`src/rtl/out_port_uart_tx.sv`:
```
// Buffers 16-bit CPU output words in a FIFO and sends each as two UART frames (low byte first).
// Optional macro UART_TX_PARITY_EN adds an even-parity bit per frame (8E1 instead of 8N1).
module out_port_uart_tx #(
   parameter int CLKS_PER_BIT = 868,
   parameter int FIFO_AW      = 3
) (
   input  logic               clk,
   input  logic               rst_n,
   input  logic [15:0]        din,
   input  logic               din_valid,
   output logic               tx,
   output logic               busy,
   output logic               overflow,
   output logic [FIFO_AW:0]   fifo_level
);

   localparam int BW    = (CLKS_PER_BIT > 1) ? $clog2(CLKS_PER_BIT) : 1;
   localparam int DEPTH = 1 << FIFO_AW;
   localparam logic [FIFO_AW:0] FULL_LVL  = (FIFO_AW + 1)'(DEPTH);
   localparam logic [BW-1:0]    BAUD_LAST = BW'(CLKS_PER_BIT - 1);

`ifdef UART_TX_PARITY_EN
   typedef enum logic [2:0] {IDLE, START, DATA, PARITY, STOP} state_e;
`else
   typedef enum logic [2:0] {IDLE, START, DATA, STOP} state_e;
`endif

   state_e             state_q, state_d;
   logic [BW-1:0]      baud_q, baud_d;
   logic [2:0]         bit_q, bit_d;
   logic               byte_sel_q, byte_sel_d;
   logic [15:0]        hold_q, hold_d;
   logic               tx_q, tx_d;
   logic               busy_q, busy_d;
   logic               overflow_q, overflow_d;
   logic [FIFO_AW:0]   level_q, level_d;
   logic [FIFO_AW-1:0] wr_ptr_q, wr_ptr_d;
   logic [FIFO_AW-1:0] rd_ptr_q, rd_ptr_d;
   logic [15:0]        mem_q [DEPTH];

   logic               pop;
   logic               push_ok;
   logic               baud_wrap;
   logic [7:0]         cur_byte;

   assign baud_wrap = (baud_q == BAUD_LAST);
   assign cur_byte  = byte_sel_q ? hold_q[15:8] : hold_q[7:0];

   // tx is registered, so each branch drives the level of the bit being entered.
   always_comb begin
      state_d    = state_q;
      baud_d     = baud_q;
      bit_d      = bit_q;
      byte_sel_d = byte_sel_q;
      hold_d     = hold_q;
      tx_d       = tx_q;
      pop        = 1'b0;
      case (state_q)
         IDLE: begin
            tx_d   = 1'b1;
            baud_d = '0;
            if (level_q != '0) begin
               pop        = 1'b1;
               hold_d     = mem_q[rd_ptr_q];
               byte_sel_d = 1'b0;
               state_d    = START;
               tx_d       = 1'b0;
            end
         end
         START: begin
            baud_d = baud_q + BW'(1);
            if (baud_wrap) begin
               baud_d  = '0;
               bit_d   = 3'd0;
               state_d = DATA;
               tx_d    = cur_byte[0];
            end
         end
         DATA: begin
            baud_d = baud_q + BW'(1);
            if (baud_wrap) begin
               baud_d = '0;
               if (bit_q == 3'd7) begin
`ifdef UART_TX_PARITY_EN
                  state_d = PARITY;
                  tx_d    = ^cur_byte;
`else
                  state_d = STOP;
                  tx_d    = 1'b1;
`endif
               end else begin
                  bit_d = bit_q + 3'd1;
                  tx_d  = cur_byte[bit_q + 3'd1];
               end
            end
         end
`ifdef UART_TX_PARITY_EN
         PARITY: begin
            baud_d = baud_q + BW'(1);
            if (baud_wrap) begin
               baud_d  = '0;
               state_d = STOP;
               tx_d    = 1'b1;
            end
         end
`endif
         STOP: begin
            baud_d = baud_q + BW'(1);
            if (baud_wrap) begin
               baud_d = '0;
               if (!byte_sel_q) begin
                  byte_sel_d = 1'b1;
                  state_d    = START;
                  tx_d       = 1'b0;
               end else begin
                  state_d = IDLE;
                  tx_d    = 1'b1;
               end
            end
         end
         default: begin
            state_d = IDLE;
            tx_d    = 1'b1;
            baud_d  = '0;
         end
      endcase
   end

   // A pop in the same cycle frees a slot, so a push into a full FIFO is still taken.
   always_comb begin
      push_ok    = din_valid && ((level_q != FULL_LVL) || pop);
      wr_ptr_d   = wr_ptr_q;
      rd_ptr_d   = rd_ptr_q;
      level_d    = level_q;
      overflow_d = overflow_q | (din_valid & ~push_ok);
      if (push_ok) wr_ptr_d = wr_ptr_q + FIFO_AW'(1);
      if (pop)     rd_ptr_d = rd_ptr_q + FIFO_AW'(1);
      if (push_ok && !pop)      level_d = level_q + (FIFO_AW + 1)'(1);
      else if (!push_ok && pop) level_d = level_q - (FIFO_AW + 1)'(1);
   end

   assign busy_d = (state_d != IDLE) || (level_d != '0);

   always_ff @(posedge clk or negedge rst_n) begin
      if (!rst_n) begin
         state_q    <= IDLE;
         baud_q     <= '0;
         bit_q      <= '0;
         byte_sel_q <= 1'b0;
         hold_q     <= '0;
         tx_q       <= 1'b1;
         busy_q     <= 1'b0;
         overflow_q <= 1'b0;
         level_q    <= '0;
         wr_ptr_q   <= '0;
         rd_ptr_q   <= '0;
      end else begin
         state_q    <= state_d;
         baud_q     <= baud_d;
         bit_q      <= bit_d;
         byte_sel_q <= byte_sel_d;
         hold_q     <= hold_d;
         tx_q       <= tx_d;
         busy_q     <= busy_d;
         overflow_q <= overflow_d;
         level_q    <= level_d;
         wr_ptr_q   <= wr_ptr_d;
         rd_ptr_q   <= rd_ptr_d;
      end
   end

   always_ff @(posedge clk) begin
      if (push_ok) mem_q[wr_ptr_q] <= din;
   end

   assign tx         = tx_q;
   assign busy       = busy_q;
   assign overflow   = overflow_q;
   assign fifo_level = level_q;

endmodule

```
`config.mk`:
```
export PLATFORM = ihp-sg13g2
export DESIGN_NAME = out_port_uart_tx
export DESIGN_NICKNAME = d
export VERILOG_FILES = /design/src/rtl/out_port_uart_tx.sv
export SDC_FILE = /design/constraint.sdc
export NUM_CORES = 1
export LEC_CHECK = 0
export BUFFER_PORTS_ARGS = -buffer_cell sg13g2_buf_2
export CORE_AREA = 20 20 243 246
export DETAILED_ROUTE_END_ITERATION = 12
export DIE_AREA = 0 0 263 266
export PLACE_DENSITY = 0.46
export REMOVE_ABC_BUFFERS = 1
export SLEW_MARGIN = 15
export SYNTH_ARGS = -nofsm -noshare
export SYNTH_HDL_FRONTEND = slang
export SYNTH_SLANG_ARGS = --single-unit
```
`constraint.sdc`:
```
create_clock -name clk -period 2.6 [get_ports clk]
set_input_delay 0.52 -clock clk [delete_from_list [all_inputs] [get_ports clk]]
set_output_delay 0.52 -clock clk [all_outputs]
set_load 0.03 [all_outputs]
```
==> out/results.md, run 1 <==
| Stage | Quantity | This run |
|---|---|---|
| timing | Worst Max-Slew Pin Slew | 480 ps |
| run status | Result of the run | finished, violations left |
| global routing | Wire length of the first global-routing pass | 38.9 mm |
| placed design | Port buffer count | 25 |
| global routing | Number of global-route vias before repair | 5373 |
| clock network | Count of hold buffers inserted by post-cts repair | 0 |
| timing | Post-route setup TNS | 0 ps |
| cells and area | Final #Nets | 814 |
| floorplan | Number of primary I/O pins | 26 |
| floorplan | Die Span X | 263 µm |
| logic synthesis | Share of Yosys cell area claimed by the top area cell type | 0.574 |
| timing | Period utilization | 0.640 |
| floorplan | Die Footprint | 70000 µm² |
| clock network | Setup Fix Bufs, Post-CTS | 0 |
| global routing | Number of antenna violations at the first check in global routing | 0 |
| timing | Setup violation total in the final timing report | 0 |
| timing | Number of max-fanout violations in the final report | 1 |
| timing | Worst clock skew | 15.8 ps |
| placed design | Placement-stage worst setup slack | 761 ps |
| setup path | Worst setup EP type | register |
| timing | Upper clock frequency limit | 601 MHz |
| cells and area | Share of layout cells above drive strength 1 | 0.100 |
| run | Number of max-cap violations | 0 |
| clock network | TritonCTS buffer count | 49 |
| timing | Final critical path time including I/O delays and setup | 1660 ps |
| setup path | Maximum fanout along the worst path | 8 |
| clock network | Clock Pin Slew Worst Setup and Hold Paths | 30 ps |
| min path | Worst Hold Class | register to register |
| power and ir drop | Pwr dens | 648 nW/µm² |
| cells and area | Layout-stage area growth over the synthesis result | 16.1% |
| route | Average routed wire per standard cell | 31.2 µm |
| timing | Smallest hold slack | 291 ps |
| setup path | Kind of critical path | register to register |
| cells and area | Top library cells by usage in the layout, fill and taps aside | 173 x sg13g2_dfrbpq_1, 132 x sg13g2_mux2_1, 128 x sg13g2_tiehi |
| power and ir drop | Power Total | 11.1 mW |
| route | Vias | 4851 |
| logic synthesis | Mean area per synthesized cell | 24.4 µm² |
| timing | Max Slew Vio Count | 0 |
| cells and area | Most common cell after layout, fill and taps aside | sg13g2_dfrbpq_1 |
| route | Drt initial violations | 141 |
| timing | Relative max-transition margin | 0.809 |
| route | Detailed-routing iteration count for the pre-antenna-repair pass | 4 |
| floorplan | Row count | 59 |
| logic synthesis | Share of the yosys chip area belonging to registers | 0.574 |
| clock network | Root buffer cell | sg13g2_buf_8 |
| clock network | Maximum buffer depth of the clock tree | 3 |
| setup path | Data arrival time of the critical path | 1920 ps |
| route | Number of routed nets with antenna violations | 0 |
| placed design | Global placer's final weighted congestion | 0.476 |
| setup path | Internal reg-to-reg setup slack | 940 ps |
| clock network | TritonCTS Sinks | 173 |
| placed design | Detail Placement HPWL | 17.9 mm |
| floorplan | Core Box Area | 49700 µm² |
| setup path | Endpoint required time on the critical path | 2860 ps |
| floorplan | Tap cell count | 0 |
| route | Average via count per standard cell | 6.02 |
| clock network | Worst-skew pair later-pin latency | 380 ps |
| logic synthesis | Post-synth top area cell | sg13g2_dfrbpq_1 |
| timing | Count of endpoints failing hold in the final timing report | 0 |
| logic synthesis | Number of synthesized register bits | 173 |
| clock network | Resize count post-CTS | 0 |
| logic synthesis | Yosys cell types | 36 |
| route | Routed wire length | 25.1 mm |
| timing | Worst setup slack after layout | 935 ps |
| floorplan | Chip height | 266 µm |
| logic synthesis | Cell area after technology mapping | 14800 µm² |
| logic synthesis | Yosys Warn Count | 1 |
| setup path | Kind of start point of the critical path | register |
| global routing | Maximum number of pins on one net before global-route repair | 17 |
| power and ir drop | Leakage power | 2140 nW |
| clock network | TritonCTS clock tree | done |
| cells and area | Final cell utilization of the core | 0.345 |
| cells and area | N_diodes | 0 |
| power and ir drop | Worst-case vdd ir drop | 5.62 mV |
| global routing | GRT Residual Overflow | 0 |
| clock network | Max H-tree Level | 5 |
| logic synthesis | Instance count of the mapped netlist | 604 |
| floorplan | Effective utilization at floorplan | 0.297 |
| route | Number of design rule violations left after detail routing | 0 |
| run status | Failing checks | fanout limit |
| timing | Setup repair after global routing missed its margin | false |
| logic synthesis | Area contributors post-synth | sg13g2_dfrbpq_1 57%, sg13g2_mux2_1 16%, sg13g2_mux4_1 8.3% |
| global routing | Total routing usage reported by global routing | 0.0497 |
-- synthesized netlist by cell type (all sizes together) --
| master | count |
|---|---|
| a21o | 3 |
| nand3b | 1 |
| and3 | 3 |
| or3 | 1 |
| nor3 | 2 |
| or2 | 3 |
| nand4 | 6 |
| buf | 60 |
| a22oi | 1 |
| nor2b | 19 |
| a221oi | 6 |
| xnor2 | 13 |
| nor4 | 3 |
| mux4 | 32 |
| inv | 11 |
| nand3 | 9 |
| xor2 | 6 |
| a21oi | 44 |
| nand2b | 5 |
| dfrbpq | 173 |
| and2 | 2 |
| and4 | 5 |
| nand2 | 14 |
| nor2 | 40 |
| mux2 | 132 |
| tiehi | 1 |
| o21ai | 9 |
-- critical path, stage by stage, from the launching register on --
cell and delay (ps):
sg13g2_dfrbpq_1 200, sg13g2_or2_1 200, sg13g2_and4_2 160, sg13g2_nor2b_2 90
sg13g2_nand3_1 150, sg13g2_nor2_1 220, sg13g2_buf_1 310, sg13g2_mux2_1 220
-- final timing paths --
kind / cells past startpoint / from / end
worst max register to register: 7 / state_q[1] / mem_q[3][12]
worst max-delay path: 7 / state_q[1] / mem_q[3][12]
min in group asynchronous: 1 / rst_n / baud_q[9]
worst min-delay path: 1 / wr_ptr_q[0] / wr_ptr_q[0]
worst min register to register: 1 / wr_ptr_q[0] / wr_ptr_q[0]
max in group asynchronous: 4 / rst_n / hold_q[3]
-- metrics by stage --
stage                     area (µm²)  instances
after detailed placement       15600        744
after global routing           17100        806
final                          17100        806
after CTS                      17100        806
after global placement         15600        744
after floorplan                15000        671
-- final cells by class --
| type | count | area [µm²] |
|---|---|---|
| Clock buffer | 49 | 1500 |
| Clock inverter | 13 | 70.8 |
| Fill cell | 3101 | 32500 |
| Inverter | 11 | 59.9 |
| Multi-Input combinational cell | 359 | 5520 |
| Sequential cell | 173 | 8480 |
| Tie cell | 128 | 929 |
| Timing Repair Buffer | 73 | 579 |
-- cells by family after synthesis --
| kind of cell | Yosys count | synth area share |
|---|---|---|
| AOI/OAI and AO/OA | 63 | 0.0418 |
| buffers and inverters | 71 | 0.0514 |
| muxes | 164 | 0.245 |
| DFF | 173 | 0.574 |
| other | 1 | 0.000492 |
| and+or+nand+nor | 113 | 0.0685 |
| xor gates and xnor gates | 19 | 0.0187 |
-- state kept, by name (all words and copies together), names as in the netlist --
register	cells
baud_q	10
bit_q	3
busy	1
byte_sel_q	1
fifo_level	4
hold_q	16
mem_q	128
overflow	1
rd_ptr_q	3
state_q	2
tx	1
wr_ptr_q	3
-- report_power, final --
part | switching (mW) | internal (mW)
Sequential | 0.488 | 5.32
Combinational | 1.00 | 1.55
Clock | 0.900 | 1.84
-- metal layers --
layer | vias up | track usage | wire length (µm)
Metal3 | 49 | 0.0850 | 12000
Metal4 | 4 | 0.000126 | 151
Metal2 | 2215 | 0.117 | 13000
Metal5 | - | 0 | 11
Metal1 | 2583 | - | -
No activity file was read; power rests on OpenSTA's default activity.
==> inputs of run 2 (changes only) <==
- ABC_AREA: not set -> 1
- PLACE_DENSITY: 0.46 -> 0.48
- clock period: 2.6 -> 1.4 ns (I/O delays scaled with it)
==> run 2 against run 1 <==
  * The run still ends with fanout limit unresolved
  * Utilization is 1.8 points higher
  * Non-clock buffer count grew 59
  * First-iteration DRC count grew 66%
  * Critical path type unchanged
==> out/results.md, run 2 <==
| Stage | Quantity | This run |
|---|---|---|
| route | Metal2 Routed Length | 15.1 mm |
| logic synthesis | Cell area after technology mapping | 14700 µm² |
| cells and area | Final Non-Filler Cells | 1195 |
| floorplan | Effective utilization at floorplan | 0.297 |
| clock network | Max H-tree Level | 5 |
| power and ir drop | Switching power summed over all nets | 4.97 mW |
| logic synthesis | Yosys cell types | 29 |
| power and ir drop | Clock power share | 0.257 |
| floorplan | Core Box Area | 49700 µm² |
| global routing | Total routing usage reported by global routing | 0.0566 |
| cells and area | Largest registers | mem_q x128, hold_q x16, baud_q x10 |
| route | Routed wire length | 29.3 mm |
| route | Detailed-routing iteration count for the pre-antenna-repair pass | 5 |
| setup path | Endpoint required time on the critical path | 1630 ps |
| global routing | Number of antenna violations at the first check in global routing | 0 |
| setup path | Cells traversed along the worst timing path | nor2_2 > nor2b_2 > a21oi_2 > inv_4 > nor2_2 > and2_2 > nand2_2 > buf_4 > o21ai_1 |
| global routing | GRT Residual Overflow | 0 |
| clock network | TritonCTS clock tree | done |
| route | Drt initial violations | 234 |
| logic synthesis | Multiplexer area fraction after synthesis | 0 |
| floorplan | Die Span X | 263 µm |
| min path | Worst Hold Class | input pin to register |
| cells and area | Top library cells by usage in the layout, fill and taps aside | 197 x sg13g2_nand2_1, 173 x sg13g2_dfrbpq_1, 157 x sg13g2_o21ai_1 |
| logic synthesis | Area contributors post-synth | sg13g2_dfrbpq_1 58%, sg13g2_nand2_1 9.8%, sg13g2_o21ai_1 9.7% |
| setup path | Maximum fanout along the worst path | 8 |
| cells and area | Largest register by flop count | mem_q |
| floorplan | Chip height | 266 µm |
| timing | Period utilization | 0.923 |
| logic synthesis | Post-synth top area cell | sg13g2_dfrbpq_1 |
| cells and area | N_diodes | 0 |
| power and ir drop | Switching portion of total power | 0.251 |
| timing | Number of max-fanout violations in the final report | 1 |
| global routing | Maximum number of pins on one net before global-route repair | 17 |
| route | Wire length on Metal3 | 14.0 mm |
| clock network | TritonCTS buffer count | 49 |
| timing | Final critical path time including I/O delays and setup | 1290 ps |
| logic synthesis | Yosys Warn Count | 1 |
| floorplan | Die Footprint | 70000 µm² |
| route | Average via count per standard cell | 5.54 |
| cells and area | Layout-stage area growth over the synthesis result | 22.5% |
| logic synthesis | Most frequent cell after synthesis | sg13g2_nand2_1 |
| timing | Worst setup slack after layout | 108 ps |
| setup path | Family with the most delay on the worst path | simple AND/OR/NAND/NOR gates |
| timing | Max Slew Vio Count | 0 |
| setup path | Worst setup EP type | register |
| power and ir drop | Internal power contribution | 14.8 mW |
| setup path | Kind of critical path | register to register |
| cells and area | Number of flip-flops under the largest register name | 128 |
| route | Number of routed nets with antenna violations | 0 |
| logic synthesis | Predominant post-synthesis flop cell | sg13g2_dfrbpq_1 |
| placed design | Port buffer count | 25 |
| route | Average routed wire per standard cell | 24.5 µm |
| floorplan | Tap cell count | 0 |
| timing | Count of endpoints failing hold in the final timing report | 0 |
| timing | Setup violation total in the final timing report | 0 |
| setup path | Crit path buffers/inverters | 2 |
| run status | Result of the run | finished, violations left |
| logic synthesis | Number of synthesized register bits | 173 |
| global routing | Number of global-route vias before repair | 6865 |
| logic synthesis | Share of the yosys chip area belonging to registers | 0.575 |
| run | Number of max-cap violations | 0 |
| clock network | Root buffer cell | sg13g2_buf_8 |
| power and ir drop | Sequential share of power | 0.519 |
| floorplan | Row count | 59 |
| clock network | TritonCTS Sinks | 173 |
| timing | Relative max-transition margin | 0.906 |
| cells and area | Most common cell after layout, fill and taps aside | sg13g2_nand2_1 |
| power and ir drop | Leakage power | 2060 nW |
| setup path | Maximum single-stage delay on the critical path | 210 ps |
| placed design | Global placer's final weighted congestion | 0.471 |
| setup path | Most frequent cell on the critical path | sg13g2_nor2_2 |
| setup path | Cell at the slowest stage of the critical path | sg13g2_dfrbpq_1 |
| cells and area | Share of layout cells above drive strength 1 | 0.125 |
| route | Vias | 6618 |
| setup path | Data arrival time of the critical path | 1530 ps |
| logic synthesis | Share of Yosys cell area claimed by the top area cell type | 0.575 |
| clock network | Maximum buffer depth of the clock tree | 3 |
| setup path | Kind of start point of the critical path | register |
| logic synthesis | Main combinational cell family by area after synthesis | simple AND/OR/NAND/NOR gates |
| clock network | Count of hold buffers inserted by post-cts repair | 0 |
| placed design | Placement-stage worst setup slack | -2.76 ps |
| logic synthesis | Instance count of the mapped netlist | 925 |
| route | Metal4 WL | 212 µm |
| timing | Upper clock frequency limit | 774 MHz |
| logic synthesis | Most used standard cells in the synthesized netlist | 199 x sg13g2_nand2_1, 173 x sg13g2_dfrbpq_1, 157 x sg13g2_o21ai_1 |
| placed design | Cell count after placement | 1122 |
| power and ir drop | Relative contribution of combinational cells to total power | 0.225 |
| clock network | Worst-skew pair later-pin latency | 370 ps |
| logic synthesis | Share of synthesized cell area in and, or, nand and nor gates | 0.231 |
| timing | Smallest hold slack | 108 ps |
| logic synthesis | XOR/XNOR share of the synthesized area | 0.00591 |
| route | Number of design rule violations left after detail routing | 0 |
| power and ir drop | Worst-case vdd ir drop | 30.4 mV |
| cells and area | Final #Nets | 1203 |
| logic synthesis | Mean area per synthesized cell | 15.9 µm² |
| timing | Worst Max-Slew Pin Slew | 236 ps |
| global routing | Wire length of the first global-routing pass | 45.4 mm |
| run status | Failing checks | fanout limit |
| timing | Worst clock skew | 5.89 ps |
| clock network | Clock Pin Slew Worst Setup and Hold Paths | 30 ps |
| timing | Setup repair after global routing missed its margin | true |
| power and ir drop | Pwr dens | 1090 nW/µm² |
| floorplan | Number of primary I/O pins | 26 |
| cells and area | Final cell utilization of the core | 0.363 |
| logic synthesis | Synthesized-area fraction occupied by ao, oa, aoi and oai cells | 0.130 |
| placed design | Detail Placement HPWL | 21.3 mm |
run 2: cell types whose count changed after synthesis, sizes merged, moves of 11 or more:
cell    change
a22oi      +13
mux2      -132
inv        +56
nand2b     +58
nand3      +74
nor3       +11
nor2b      -13
mux4       -32
o21ai     +148
nand2     +189
run 2: cells by family after synthesis:
| group | after synthesis |
|---|---|
| xor+xnor | 6 |
| other cells | 1 |
| buf+inv | 118 |
| flops | 173 |
| simple gates | 419 |
| compound gates | 208 |
run 2: layout make-up:
cell class	count	area, µm²
fillers	3236	31600
inverters	67	374
clock buffers	49	1500
tie cells	128	929
repair buffers	132	1260
flip-flops and latches	173	8480
clock inverters	13	70.8
multi-input cells	633	5430
run 2: tightest hold or removal path, delay by kind of cell:
| family | cells | cell delay (ps) |
|---|---|---|
| buf+inv | 1 | 70 |
| simple gates | 2 | 100 |
run 2: path summary, 6_finish.rpt:
check	from	endpoint	slack [ps]	cells after the start
max	state_q[1]	mem_q[3][4]	110	9
min	din_valid	overflow	110	3
max reg2reg	state_q[1]	mem_q[3][4]	110	9
min reg2reg	baud_q[0]	baud_q[0]	270	1
max in group asynchronous	rst_n	hold_q[9]	900	3
min in group asynchronous	rst_n	baud_q[5]	160	1
run 2: stage by stage:
stage	setup TNS [ps]	total power [mW]	area (µm²)
after global routing	-6.92	20.8	18000
after detailed placement	-2.76	14.7	16300
after floorplan	-11250	12.9	15200
final	0	19.7	18000
after CTS	0	19.8	17900
after global placement	0	14.7	16300
run 2: power groups by stage:
stage	Sequential [mW]	Clock [mW]	Combinational [mW]
3_3_place_gp	10.3	0	4.37
2_1_floorplan	10.2	0	2.71
3_5_place_dp	10.3	0	4.40
6_report	10.2	5.07	4.44
4_1_cts	10.3	5.15	4.43
5_1_grt	10.4	5.36	5.07
run 2: what timing repair did:
item	4_1_cts	5_1_grt
setup endpoints to repair	1	65
pin swaps	0	3
gates resized for setup	0	8
setup buffers	1	10
run 2: layer usage:
layer	global-route usage	share of wire
Metal2	0.130	0.52
Metal3	0.0997	0.48
Metal4	0	0.0072
Metal5	0	0
==> inputs of run 3 (changes only) <==
- ABC_AREA: 1 -> 0
==> run 3 against run 2 <==
  * The flow still finishes with violations (fanout limit)
  * Global-route usage decreased by 0.70 points
  * Hold slack improved by 19 ps
  * First-iteration DRC count decreased by 42%
  * Die area unchanged
  * Clock power about the same
  * Maximum frequency decreased by 1.5%
  * Non-clock buffer count decreased by 30
==> out/results.md, run 3 (synthesis results as in run 1) <==
| Stage | Quantity | This run |
|---|---|---|
| run status | Result of the run | finished, violations left |
| run status | Failing checks | fanout limit |
| floorplan | Die Footprint | 70000 µm² |
| placed design | Detail Placement HPWL | 18.6 mm |
| clock network | Count of hold buffers inserted by post-cts repair | 0 |
| global routing | Maximum number of pins on one net before global-route repair | 17 |
| timing | Setup violation total in the final timing report | 0 |
| power and ir drop | Switching portion of total power | 0.214 |
| power and ir drop | Leakage power | 2130 nW |
| route | Drt initial violations | 135 |
| floorplan | Row count | 59 |
| clock network | Worst-skew pair later-pin latency | 370 ps |
| placed design | Global placer's final weighted congestion | 0.474 |
| timing | Setup repair after global routing missed its margin | true |
| timing | Worst clock skew | 5.24 ps |
| clock network | Root buffer cell | sg13g2_buf_8 |
| setup path | Kind of critical path | register to register |
| setup path | Kind of start point of the critical path | register |
| route | Metal4 WL | 240 µm |
| setup path | Endpoint required time on the critical path | 1650 ps |
| global routing | Number of global-route vias before repair | 5567 |
| global routing | Wire length of the first global-routing pass | 39.5 mm |
| global routing | Total routing usage reported by global routing | 0.0496 |
| timing | Upper clock frequency limit | 763 MHz |
| timing | Period utilization | 0.937 |
| global routing | GRT Residual Overflow | 0 |
| clock network | Clock Pin Slew Worst Setup and Hold Paths | 30 ps |
| cells and area | Share of layout cells above drive strength 1 | 0.137 |
| power and ir drop | Pwr dens | 1190 nW/µm² |
| timing | Smallest hold slack | 127 ps |
| setup path | Maximum fanout along the worst path | 8 |
| setup path | Worst setup EP type | register |
| power and ir drop | Internal power contribution | 16.4 mW |
| route | Number of routed nets with antenna violations | 0 |
| floorplan | Number of primary I/O pins | 26 |
| route | Number of design rule violations left after detail routing | 0 |
| min path | Worst Hold Class | input pin to async pin |
| cells and area | Top library cells by usage in the layout, fill and taps aside | 173 x sg13g2_dfrbpq_1, 132 x sg13g2_mux2_1, 128 x sg13g2_tiehi |
| route | Average routed wire per standard cell | 30.3 µm |
| floorplan | Tap cell count | 0 |
| cells and area | Final #Nets | 843 |
| power and ir drop | Sequential share of power | 0.518 |
| route | Vias | 4975 |
| placed design | Cell count after placement | 768 |
| clock network | TritonCTS clock tree | done |
| run | Number of max-cap violations | 0 |
| route | Wire length on Metal3 | 11.7 mm |
| route | Metal2 Routed Length | 13.3 mm |
| timing | Final critical path time including I/O delays and setup | 1310 ps |
| clock network | Maximum buffer depth of the clock tree | 3 |
| placed design | Port buffer count | 25 |
| cells and area | Layout-stage area growth over the synthesis result | 18.7% |
| floorplan | Die Span X | 263 µm |
| route | Detailed-routing iteration count for the pre-antenna-repair pass | 4 |
| cells and area | N_diodes | 0 |
| power and ir drop | Clock power share | 0.242 |
| timing | Number of max-fanout violations in the final report | 1 |
| setup path | Data arrival time of the critical path | 1560 ps |
| floorplan | Effective utilization at floorplan | 0.297 |
| power and ir drop | Relative contribution of combinational cells to total power | 0.240 |
| cells and area | Final cell utilization of the core | 0.353 |
| global routing | Number of antenna violations at the first check in global routing | 0 |
| route | Average via count per standard cell | 5.96 |
| clock network | TritonCTS buffer count | 49 |
| timing | Count of endpoints failing hold in the final timing report | 0 |
| cells and area | Largest register by flop count | mem_q |
| power and ir drop | Worst-case vdd ir drop | 8.47 mV |
| route | Routed wire length | 25.3 mm |
| clock network | TritonCTS Sinks | 173 |
| floorplan | Core Box Area | 49700 µm² |
| timing | Worst Max-Slew Pin Slew | 305 ps |
| power and ir drop | Switching power summed over all nets | 4.44 mW |
| floorplan | Chip height | 266 µm |
| cells and area | Number of flip-flops under the largest register name | 128 |
| clock network | Max H-tree Level | 5 |
| cells and area | Most common cell after layout, fill and taps aside | sg13g2_dfrbpq_1 |
| timing | Relative max-transition margin | 0.878 |
| cells and area | Final Non-Filler Cells | 835 |
| timing | Max Slew Vio Count | 0 |
| cells and area | Largest registers | mem_q x128, hold_q x16, baud_q x10 |
-- run 3: cell type report --
class | count | area [µm²]
inverters | 11 | 59.9
fillers | 3066 | 32100
tie cells | 128 | 929
repair buffers | 102 | 963
clock inverters | 13 | 70.8
flip-flops and latches | 173 | 8480
multi-input cells | 359 | 5520
clock buffers | 49 | 1500
-- run 3: path summary, 6_finish.rpt --
check,startpoint,end,slack (ps),depth (start not counted)
min reg2reg,overflow,overflow,300,1
max in group asynchronous,rst_n,baud_q[1],840,3
max,state_q[0],mem_q[3][12],90,8
min,rst_n,bit_q[2],130,1
min in group clk,din_valid,wr_ptr_q[1],150,3
max reg2reg,state_q[0],mem_q[3][12],90,8
-- run 3: critical path, cell delays in order, from the launching register on --
cell and delay (ps):
sg13g2_dfrbpq_1 190, sg13g2_or2_1 120, sg13g2_and4_2 130, sg13g2_nor2b_2 100, sg13g2_nand3_1 140, sg13g2_buf_1 110, sg13g2_nor2_2 70, sg13g2_buf_4 150
sg13g2_mux2_1 170
-- run 3: metal layers --
metal / track usage / up-vias / part of all wire
Metal1: - / 2643 / -
Metal2: 0.120 / 2286 / 0.53
Metal3: 0.0823 / 46 / 0.46
Metal4: 0 / 0 / 0.0095
Metal5: 0 / - / 0
-- run 3: what timing repair did --
action                     4_1_cts  5_1_grt
setup endpoints to repair        8       77
pin swaps                        0        3
resized for setup                1       11
setup buffers                    0        5
-- run 3: power by group through the flow --
stage / combinational (mW) / sequential (mW) / clock [mW]
6_report: 4.99 / 10.8 / 5.04
5_1_grt: 5.44 / 11.0 / 5.34
4_1_cts: 5.04 / 10.8 / 5.12
3_5_place_dp: 5.00 / 10.9 / 0
3_3_place_gp: 4.95 / 10.8 / 0
2_1_floorplan: 3.57 / 10.8 / 0
-- run 3: metrics by stage --
stage / total power [mW] / setup TNS (ps) / setup WS, ps / area (µm²)
2_1_floorplan: 14.4 / -18950 / -466 / 15000
3_3_place_gp: 15.7 / -159 / -24.3 / 15900
3_5_place_dp: 15.9 / -195 / -30.6 / 15900
4_1_cts: 21.0 / 0 / 15.7 / 17400
5_1_grt: 21.8 / -107 / -17.5 / 17500
6_report: 20.8 / 0 / 88.6 / 17500
